`src/rtl/mux4_rr_arbiter_pkg.sv`:
```
// Shared types and defaults for the four-way round-robin mux arbiter.
// Holds the state encoding and the rotating priority scan.
package mux4_rr_arbiter_pkg;

   typedef enum logic {
      IDLE  = 1'b0,
      GRANT = 1'b1
   } state_t;

   localparam int HOLD_CYCLES_DEF = 4;
   localparam int CNT_W_DEF       = 3;

   // First requester at or after ptr, wrapping 3 -> 0.
   function automatic logic [1:0] rr_pick(
      input logic [3:0] req,
      input logic [1:0] ptr
   );
      logic [1:0] idx;
      logic       found;
      rr_pick = ptr;
      found   = 1'b0;
      for (int k = 0; k < 4; k++) begin
         idx = ptr + 2'(k);
         if (!found && req[idx]) begin
            rr_pick = idx;
            found   = 1'b1;
         end
      end
   endfunction

endpackage

```
`src/rtl/mux4_rr_arbiter_if.sv`:
```
// Requester-side bundle of the round-robin mux arbiter.
// master drives requests and data; slave is the arbiter.
interface mux4_rr_arbiter_if #(
   parameter int CNT_W = 3
);
   logic [3:0]       req;
   logic [3:0]       data;
   logic [3:0]       grant;
   logic [1:0]       sel;
   logic             busy;
   logic             m;
   logic [CNT_W-1:0] hold_cnt;

   modport master (
      output req, data,
      input  grant, sel, busy, m, hold_cnt
   );

   modport slave (
      input  req, data,
      output grant, sel, busy, m, hold_cnt
   );
endinterface

```
`src/rtl/mux4_rr_arbiter_mux4to1.sv`:
```
// Plain 4-to-1 single-bit mux, select {s1,s0}.
// u/v/w/x are inputs 0..3.
module mux4to1 (
   input  logic u,
   input  logic v,
   input  logic w,
   input  logic x,
   input  logic s0,
   input  logic s1,
   output logic y
);
   assign y = s1 ? (s0 ? x : w)
                 : (s0 ? v : u);
endmodule

```
`src/rtl/mux4_rr_arbiter.sv`:
```
// Round-robin arbiter sharing one 4-to-1 mux among four requesters.
// Grants are held at most HOLD_CYCLES cycles with one idle gap between.
module mux4_rr_arbiter
   import mux4_rr_arbiter_pkg::*;
#(
   parameter int HOLD_CYCLES = HOLD_CYCLES_DEF,
   parameter int CNT_W       = CNT_W_DEF
) (
   input  logic              clock,
   input  logic              reset,
   mux4_rr_arbiter_if.slave  bus
);

   localparam logic [CNT_W-1:0] LAST = CNT_W'(HOLD_CYCLES - 1);

   state_t           state_q, state_d;
   logic [3:0]       grant_q, grant_d;
   logic [1:0]       sel_q, sel_d;
   logic [1:0]       ptr_q, ptr_d;
   logic [CNT_W-1:0] cnt_q, cnt_d;
   logic [1:0]       pick;
   logic             busy;
   logic             mux_y;

   assign pick = rr_pick(bus.req, ptr_q);
   assign busy = (state_q == GRANT);

   always_comb begin
      state_d = state_q;
      grant_d = grant_q;
      sel_d   = sel_q;
      ptr_d   = ptr_q;
      cnt_d   = cnt_q;
      unique case (state_q)
         IDLE: begin
            if (|bus.req) begin
               state_d = GRANT;
               grant_d = 4'b0001 << pick;
               sel_d   = pick;
               cnt_d   = '0;
            end
         end
         GRANT: begin
            // sel_q names the owner; it survives release.
            if (!bus.req[sel_q] || cnt_q == LAST) begin
               state_d = IDLE;
               grant_d = '0;
               cnt_d   = '0;
               ptr_d   = sel_q + 2'd1;
            end else begin
               cnt_d = cnt_q + CNT_W'(1);
            end
         end
         default: begin
            state_d = IDLE;
            grant_d = '0;
            cnt_d   = '0;
         end
      endcase
   end

   always_ff @(posedge clock) begin
      if (reset) begin
         state_q <= IDLE;
         grant_q <= '0;
         sel_q   <= '0;
         ptr_q   <= '0;
         cnt_q   <= '0;
      end else begin
         state_q <= state_d;
         grant_q <= grant_d;
         sel_q   <= sel_d;
         ptr_q   <= ptr_d;
         cnt_q   <= cnt_d;
      end
   end

   mux4to1 u_mux (
      .u  (bus.data[0]),
      .v  (bus.data[1]),
      .w  (bus.data[2]),
      .x  (bus.data[3]),
      .s0 (sel_q[0]),
      .s1 (sel_q[1]),
      .y  (mux_y)
   );

   assign bus.grant    = grant_q;
   assign bus.sel      = sel_q;
   assign bus.busy     = busy;
   assign bus.hold_cnt = cnt_q;
   assign bus.m        = mux_y & busy;

endmodule

```
`src/flat_wrapper.sv`:
```
// flat-port wrapper written by rule: the top's interface ports become plain ports
module mux4_rr_arbiter_flat import mux4_rr_arbiter_pkg::*;
#(
   parameter int HOLD_CYCLES = HOLD_CYCLES_DEF,
   parameter int CNT_W       = CNT_W_DEF
)
  (clock, reset, bus_req, bus_data, bus_grant, bus_sel, bus_busy, bus_m, bus_hold_cnt);
  mux4_rr_arbiter_if #(.CNT_W(CNT_W)) bus_i ();
  input  logic clock;
  input  logic reset;
  input wire logic [$bits(bus_i.req)-1:0] bus_req;
  input wire logic [$bits(bus_i.data)-1:0] bus_data;
  output wire logic [$bits(bus_i.grant)-1:0] bus_grant;
  output wire logic [$bits(bus_i.sel)-1:0] bus_sel;
  output wire logic [$bits(bus_i.busy)-1:0] bus_busy;
  output wire logic [$bits(bus_i.m)-1:0] bus_m;
  output wire logic [$bits(bus_i.hold_cnt)-1:0] bus_hold_cnt;
  assign bus_i.req = bus_req;
  assign bus_i.data = bus_data;
  assign bus_grant = bus_i.grant;
  assign bus_sel = bus_i.sel;
  assign bus_busy = bus_i.busy;
  assign bus_m = bus_i.m;
  assign bus_hold_cnt = bus_i.hold_cnt;
  mux4_rr_arbiter #(.HOLD_CYCLES(HOLD_CYCLES), .CNT_W(CNT_W)) u_core (.clock(clock), .reset(reset), .bus(bus_i));
endmodule
```
`config.mk`:
```
export PLATFORM = ihp-sg13g2
export DESIGN_NAME = mux4_rr_arbiter_flat
export DESIGN_NICKNAME = d
export VERILOG_FILES = /design/src/rtl/mux4_rr_arbiter_pkg.sv /design/src/rtl/mux4_rr_arbiter_if.sv /design/src/rtl/mux4_rr_arbiter_mux4to1.sv /design/src/rtl/mux4_rr_arbiter.sv /design/src/flat_wrapper.sv
export SDC_FILE = /design/constraint.sdc
export NUM_CORES = 1
export LEC_CHECK = 0
export BUFFER_PORTS_ARGS = -buffer_cell sg13g2_buf_2
export CAP_MARGIN = 20
export CORE_AREA = 25 25 88 91
export CTS_CLUSTER_SIZE = 4
export DETAILED_ROUTE_END_ITERATION = 8
export DIE_AREA = 0 0 113 116
export SYNTH_ARGS = -nofsm -noshare
export SYNTH_HDL_FRONTEND = slang
export SYNTH_SLANG_ARGS = --single-unit
```
`constraint.sdc`:
```
create_clock -name clock -period 0.95 [get_ports clock]
set_input_delay 0.19 -clock clock [delete_from_list [all_inputs] [get_ports clock]]
set_output_delay 0.19 -clock clock [all_outputs]
set_load 0.05 [all_outputs]
```
==> reports/qor_table.md, run 1 <==
| Metric | This run | Unit |
|---|---|---|
| WL/cell | 22.0 | µm |
| Number of well taps | 0 | - |
| Dominant cell type by area after synthesis | sg13g2_dfrbpq_1 | - |
| Metal4 wire length | 155 | µm |
| Final worst slack | -0.107 | ns |
| Peak clock frequency supported by timing | 0.946 | GHz |
| Die footprint | 13100 | µm² |
| Fraction of the yosys area taken by sequential cells | 44.9 | % |
| Wire length on Metal2 | 1720 | µm |
| Number of routed nets with antenna violations | 0 | - |
| Area Overhead vs Synth | 46.2 | % |
| Number of max-fanout violations in the final report | 0 | - |
| Sequence of cells on the critical path | buf_2 -> mux4_1 -> and2_1 -> buf_8 | - |
| Least-Margin Pin Slew | 0.212 | ns |
| Number of antenna violations at the first check in global routing | 0 | - |
| Cells after Synth | 82 | - |
| Type of the most critical hold path | in -> reg | - |
| Synth warnings | 1 | - |
| CP endpoint kind | primary output | - |
| Pins Over Slew Limit | 0 | - |
| Number of placement rows | 17 | - |
| Kind of cell adding the most delay to the critical path | flip-flops | - |
| Half-perimeter wire length after detailed placement | 2520 | µm |
| Arrival time of data at the critical path endpoint | 0.87 | ns |
| Critical Path Max Stage Delay | 0.22 | ns |
| Peak fanout along the critical path | 2 | - |
| Cts bufs inserted | 3 | - |
| Placer congestion estimate | 0.539 | - |
| Post-synth top area share | 44.9 | % |
| Master cell of the clock root buffer | sg13g2_buf_2 | - |
| Pwr dens | 632 | nW/µm² |
| CTS tree | built | - |
| Vias in the first global route | 750 | - |
| First-pass DRT Iterations | 4 | - |
| Register area | 590 | µm² |
| Setup repair after global routing missed its margin | true | - |
| Maximum number of pins on one net before global-route repair | 9 | - |
| Chip Width | 113 | µm |
| Metal4 layer usage reported by global route | 0.246 | % |
| Total number of vias | 768 | - |
| Maximum Capacitance Violations | 0 | - |
| H-tree depth | 1 | - |
| Dominant cells by area after synthesis | sg13g2_dfrbpq_1 (45%), sg13g2_a21oi_1 (8.3%), sg13g2_mux4_1 (5.8%), sg13g2_nand2_1 (3.9%), sg13g2_nand3b_1 (3.9%) | - |
| Layout Nets | 152 | - |
| DRC violations left | 0 | - |
| Antenna cell count | 0 | - |
| All-Layer GR Usage | 3.24 | % |
| Post-CTS clock slew at the launch and capture registers of the worst setup and hold paths | 0.07 | ns |
| Kind of critical path | reg -> out | - |
| Metal2 capacity usage during global routing | 8.83 | % |
| Most common cell after layout, fill and taps aside | sg13g2_buf_2 | - |
| Clock tree sinks | 12 | - |
| Violations in the final reports | negative setup slack | - |
| Slowest cell on the critical path | sg13g2_dfrbpq_2 | - |
| Status | finished, violations left | - |
| Violation count after the first detailed-routing iteration | 39 | - |
| Data required time of the worst path | 0.76 | ns |
| Area of placed instances | 1710 | µm² |
| Post-route design area | 1910 | µm² |
| Port buffer count | 20 | - |
| Total detailed-routing wirelength | 3100 | µm |
| Multi-input logic area | 688 | µm² |
| Global route overflow | 0 | - |
| Avg Inst Size Synth | 16.0 | µm² |
| Proportion of layout cells with a drive suffix above 1 | 35.5 | % |
| Detail Route Metal3 WL | 1230 | µm |
| Fill cell count | 249 | - |
| Global-route wire length before repair | 4660 | µm |
| Final Cycle Share | 111 | % |
| Largest voltage drop on the vdd net | 3530 | µV |
| Die extent in y | 116 | µm |
| Synthesized cell area | 1310 | µm² |
| Leakage power | 141 | nW |
| Crit path time final | 1.06 | ns |
| Distinct cell type count of the synthesized netlist | 25 | - |
| Hold Violations, Final | 0 | - |
| Hold buffer count at CTS | 0 | - |
| Clock latency on the worst-skew pair | 0.17 | ns |
| Count of buffer and inverter cells on the critical path | 2 | - |
| Post-layout power | 1.21 | mW |
| Floorplan Core Area | 4010 | µm² |
| Top library cells by usage in the layout, fill and taps aside | sg13g2_buf_2 (28), sg13g2_buf_1 (19), sg13g2_tiehi (12) | - |
| Final setup skew | 0.00869 | ns |
| Setup-failing EPs final | 12 | - |
| Relative max-transition margin | 91.5 | % |
| I/O pin count | 21 | - |
| Number of synthesized register bits | 12 | - |
| Initial core utilization | 32.6 | % |
| GRT busiest layer | Metal2 | - |
| Vias per inst | 5.45 | - |
| Grt Metal3 use | 4.37 | % |
| Deepest clock path buffer count | 2 | - |
| Category of the worst setup path launch point | flip-flop | - |
[worst reg2reg max path: stages (launching register included)]
cell	delay, ns
sg13g2_dfrbpq_2	0.22
sg13g2_buf_8	0.08
sg13g2_mux4_1	0.23
sg13g2_a21o_1	0.15
sg13g2_buf_8	0.09
sg13g2_nor2_2	0.05
sg13g2_a21oi_1	0.04
sg13g2_nor2_1	0.05
[what timing repair did]
item / in CTS / in global routing
setup buffers: 3 / 2
gates resized for setup: 16 / 10
setup endpoints to repair: 11 / 14
pin swaps: 2 / 12
[Yosys cell counts]
cell and number:
sg13g2_and2_1 3, sg13g2_nor3_1 3, sg13g2_or2_1 3, sg13g2_tiehi 1
sg13g2_a21oi_1 12, sg13g2_nand2_1 7, sg13g2_nand3b_1 4, sg13g2_buf_4 1
sg13g2_dlygate4sd2_1 1, sg13g2_nor2_1 6, sg13g2_nand4_1 2, sg13g2_dfrbpq_1 12
sg13g2_mux4_1 2, sg13g2_nand2b_1 2, sg13g2_buf_1 2, sg13g2_a21o_1 2
sg13g2_buf_8 1, sg13g2_or3_2 1, sg13g2_a221oi_1 1, sg13g2_or3_1 1
sg13g2_nor2b_1 3, sg13g2_inv_1 4, sg13g2_xnor2_1 1, sg13g2_nand3_1 5
sg13g2_o21ai_1 2
[routing by layer]
layer | part of all wire (%) | up-vias
Metal1 | - | 401
Metal2 | 55 | 340
Metal3 | 40 | 27
Metal4 | 5.0 | 0
Metal5 | 0 | -
[path summary, 6_finish.rpt]
path                            start                     end  slack (ns)  cells past startpoint
setup reg to reg    u_core.bus.sel[0]         u_core.ptr_q[1]       -0.09                      7
hold / removal                  reset  u_core.bus.hold_cnt[1]        0.17                      2
hold reg to reg   u_core.bus.grant[1]     u_core.bus.grant[1]        0.31                      2
setup / recovery    u_core.bus.sel[0]                   bus_m       -0.11                      4
[sequential cells by signal (all words and copies together) (netlist names)]
signal / cells
u_core.bus.grant: 4
u_core.bus.hold_cnt: 3
u_core.bus.sel: 2
u_core.ptr_q: 2
u_core.bus.busy: 1
[final cells by class]
cell class | instances | area share [%]
inverters | 4 | 1.23
tie cells | 12 | 4.55
clock buffers | 4 | 1.80
flip-flops and latches | 12 | 30.8
repair buffers | 49 | 25.6
multi-input cells | 60 | 36.0
[cells by family after synthesis]
family	Yosys count	synth area share, %
buffers and inverters	9	6.80
other	1	0.555
XOR/XNOR	1	1.11
multiplexers	2	5.83
AO/OA/AOI/OAI	17	12.8
AND/OR/NAND/NOR	40	28.0
flip-flops	12	44.9
[stage by stage]
stage	hold WS, ns	worst slack, ns	utilization, %	instances	setup TNS (ns)
after global placement	0.274	-0.110	42.5	132	-0.906
after global routing	0.163	-0.169	47.7	141	-1.55
final	0.168	-0.107	47.7	141	-0.652
after floorplan	0.248	-0.0223	-	93	-0.0223
after CTS	0.165	-0.115	46.2	139	-0.846
after detailed placement	0.293	-0.134	42.5	132	-1.29
[report_power, final]
| group | internal, mW | switching (mW) |
|---|---|---|
| sequential | 0.716 | 0.0158 |
| clock | 0.0750 | 0.104 |
| combinational | 0.140 | 0.157 |
(Power assumes the default switching activity.)
==> inputs of run 2 (changes only) <==
--- a/config.mk
+++ b/config.mk
@@ -11,6 +11,7 @@
 export CTS_CLUSTER_SIZE = 4
 export DETAILED_ROUTE_END_ITERATION = 8
 export DIE_AREA = 0 0 113 116
+export SETUP_SLACK_MARGIN = 0.3
 export SYNTH_ARGS = -nofsm -noshare
 export SYNTH_HDL_FRONTEND = slang
 export SYNTH_SLANG_ARGS = --single-unit
==> constraint.sdc (replaced) <==
create_clock -name clock -period 0.95 [get_ports clock]
set_input_delay 0.19 -clock clock [delete_from_list [all_inputs] [get_ports clock]]
set_output_delay 0.19 -clock clock [all_outputs]
set_load 0.005 [all_outputs]
==> run 2 against run 1 <==
  * The flow still finishes with violations (negative setup slack)
  * Sequential share of layout area shrank 0.38 points
  * Core utilization grew 1.5 points
  * Sequential power is essentially flat
  * Clock skew shrank 0.0071 ns
  * Non-clock buffer count is the same
  * Register-to-register slack gained 0.04 ns
  * Die area is the same
  * Worst setup slack gained 0.017 ns
  * First-iteration DRC count grew 110%
  * Largest power group unchanged
  * Highest routed layer unchanged
==> reports/qor_table.md, run 2 (synthesized netlist as in run 1, its figures left out) <==
| Metric | This run | Unit |
|---|---|---|
| Detail Route Metal3 WL | 1180 | µm |
| Total number of vias | 747 | - |
| Switching power | 0.246 | mW |
| Vias per inst | 5.34 | - |
| Crit path time final | 1.04 | ns |
| Antenna cell count | 0 | - |
| Hold Violations, Final | 0 | - |
| Final worst slack | -0.0892 | ns |
| Startpoint of the lowest-slack register-to-register path | u_core.bus.sel[0] | - |
| Initial core utilization | 32.6 | % |
| Worst reg2reg path endpoint | u_core.ptr_q[0] | - |
| Critical path origin | u_core.bus.sel[0] | - |
| Flip-flop count of the largest register, all copies and words added | 4 | - |
| Status | finished, violations left | - |
| Global route overflow | 0 | - |
| WL/cell | 21.9 | µm |
| Final core utilization | 49.2 | % |
| Top metal layer carrying routed signals | Metal4 | - |
| Combinational share of power | 22.5 | % |
| Violation count after the first detailed-routing iteration | 83 | - |
| Proportion of layout cells with a drive suffix above 1 | 41.4 | % |
| Metal4 wire length | 60 | µm |
| Length in cells of the worst reg-to-reg path | 6 | - |
| Area Overhead vs Synth | 50.8 | % |
| Relative max-transition margin | 92.4 | % |
| Arrival time of data at the critical path endpoint | 0.85 | ns |
| CP Depth | 4 | - |
| Master cell of the clock root buffer | sg13g2_buf_2 | - |
| Kind of cell adding the most delay to the critical path | flip-flops | - |
| Worst setup path end | bus_m | - |
| Int Power | 0.932 | mW |
| Reg power frac | 62.3 | % |
| Maximum Capacitance Violations | 0 | - |
| Number of max-fanout violations in the final report | 0 | - |
| Hold Slack | 0.192 | ns |
| Kind of critical path | reg -> out | - |
| Die extent in y | 116 | µm |
| Least-Margin Pin Slew | 0.192 | ns |
| Floorplan Core Area | 4010 | µm² |
| Clock tree sinks | 12 | - |
| Peak fanout along the critical path | 2 | - |
| Critical Path Max Stage Delay | 0.23 | ns |
| Port buffer count | 20 | - |
| Half-perimeter wire length after detailed placement | 2340 | µm |
| DRC violations left | 0 | - |
| Total detailed-routing wirelength | 3060 | µm |
| Pwr dens | 597 | nW/µm² |
| Part of the total power dissipated in the clock network | 15.2 | % |
| All-Layer GR Usage | 3.29 | % |
| Number of standard cells in the final layout excluding fillers | 140 | - |
| Post-CTS clock slew at the launch and capture registers of the worst setup and hold paths | 0.07 | ns |
| Slowest cell on the critical path | sg13g2_dfrbpq_2 | - |
| Most common cell after layout, fill and taps aside | sg13g2_buf_2 | - |
| Category of the worst setup path launch point | flip-flop | - |
| I/O pin count | 21 | - |
| Setup-failing EPs final | 9 | - |
| Number of routed nets with antenna violations | 0 | - |
| Final Cycle Share | 109 | % |
| Wire length on Metal2 | 1820 | µm |
| Net switching share of the total power | 20.9 | % |
| Clock latency on the worst-skew pair | 0.18 | ns |
| Global-route wire length before repair | 4670 | µm |
| Final setup skew | 0.00161 | ns |
| Setup repair after global routing missed its margin | true | - |
| Type of the most critical hold path | in -> reg | - |
| Die footprint | 13100 | µm² |
| Slack of the worst reg-to-reg path | -0.05 | ns |
| H-tree depth | 1 | - |
| Deepest clock path buffer count | 2 | - |
| Pins Over Slew Limit | 0 | - |
| Count of buffer and inverter cells on the critical path | 2 | - |
| Vias in the first global route | 716 | - |
| Sequence of cells on the critical path | buf_8 -> mux4_1 -> and2_1 -> buf_2 | - |
| Data required time of the worst path | 0.76 | ns |
| Layout Nets | 152 | - |
| Violations in the final reports | negative setup slack | - |
| Number of well taps | 0 | - |
| Post-layout power | 1.18 | mW |
| Number of antenna violations at the first check in global routing | 0 | - |
| Cts bufs inserted | 3 | - |
| Leakage power | 141 | nW |
| Number of placement rows | 17 | - |
| Maximum number of pins on one net before global-route repair | 8 | - |
| Worst slack at placement | -0.122 | ns |
| Placer congestion estimate | 0.494 | - |
| First-pass DRT Iterations | 4 | - |
| Chip Width | 113 | µm |
| CTS tree | built | - |
| CP endpoint kind | primary output | - |
| Top library cells by usage in the layout, fill and taps aside | sg13g2_buf_2 (24), sg13g2_buf_1 (20), sg13g2_tiehi (12) | - |
| Peak clock frequency supported by timing | 0.962 | GHz |
| Cell count after placement | 125 | - |
| Largest voltage drop on the vdd net | 3270 | µV |
-- run 2: cell count changes in the layout (fill, tap and decap cells not counted), sizes merged --
cell  previous run  this run
buf             53        52
-- run 2: how the worst min path moves through the flow --
stage	cells after the start	end	start
after floorplan	1	u_core.bus.hold_cnt[2]	reset
after global placement	2	u_core.bus.hold_cnt[2]	u_core.bus.hold_cnt[2]
after detailed placement	2	u_core.bus.hold_cnt[2]	u_core.bus.hold_cnt[2]
after CTS	2	u_core.bus.hold_cnt[1]	reset
after global routing	2	u_core.bus.hold_cnt[1]	reset
final	2	u_core.bus.hold_cnt[0]	reset
-- run 2: area by class of cell --
cell class | instances | area (µm²)
clock buffers | 3 | 27.2
fillers | 240 | 2040
inverters | 4 | 27.2
multi-input cells | 60 | 706
flip-flops and latches | 12 | 601
tie cells | 12 | 87.1
repair buffers | 49 | 524
-- run 2: what timing repair did --
action                                  CTS  global route
cloned                                    0             0
pin swaps                                11             9
hold buffers                              0             0
setup buffers                             5             7
endpoints found under the setup margin   21            23
resized for setup                        19            13
-- run 2: layer usage --
layer	vias to the layer above	global-route usage, %
Metal3	10	4.26
Metal2	336	9.42
Metal5	-	0
Metal1	401	-
Metal4	0	0
-- run 2: power by group through the flow --
stage          clock (mW)  sequential, mW  combinational, mW
2_1_floorplan           0           0.748              0.117
3_3_place_gp            0           0.745              0.193
3_5_place_dp            0           0.745              0.199
4_1_cts             0.177           0.735              0.230
5_1_grt             0.207           0.734              0.291
6_report            0.179           0.734              0.265
-- run 2: metrics by stage --
step | instance area (µm²) | TNS [ns]
CTS | 1840 | -0.299
finish | 1970 | -0.346
global placement | 1680 | -0.513
global route | 1970 | -1.10
detailed placement | 1680 | -0.767
floorplan | 1420 | 0
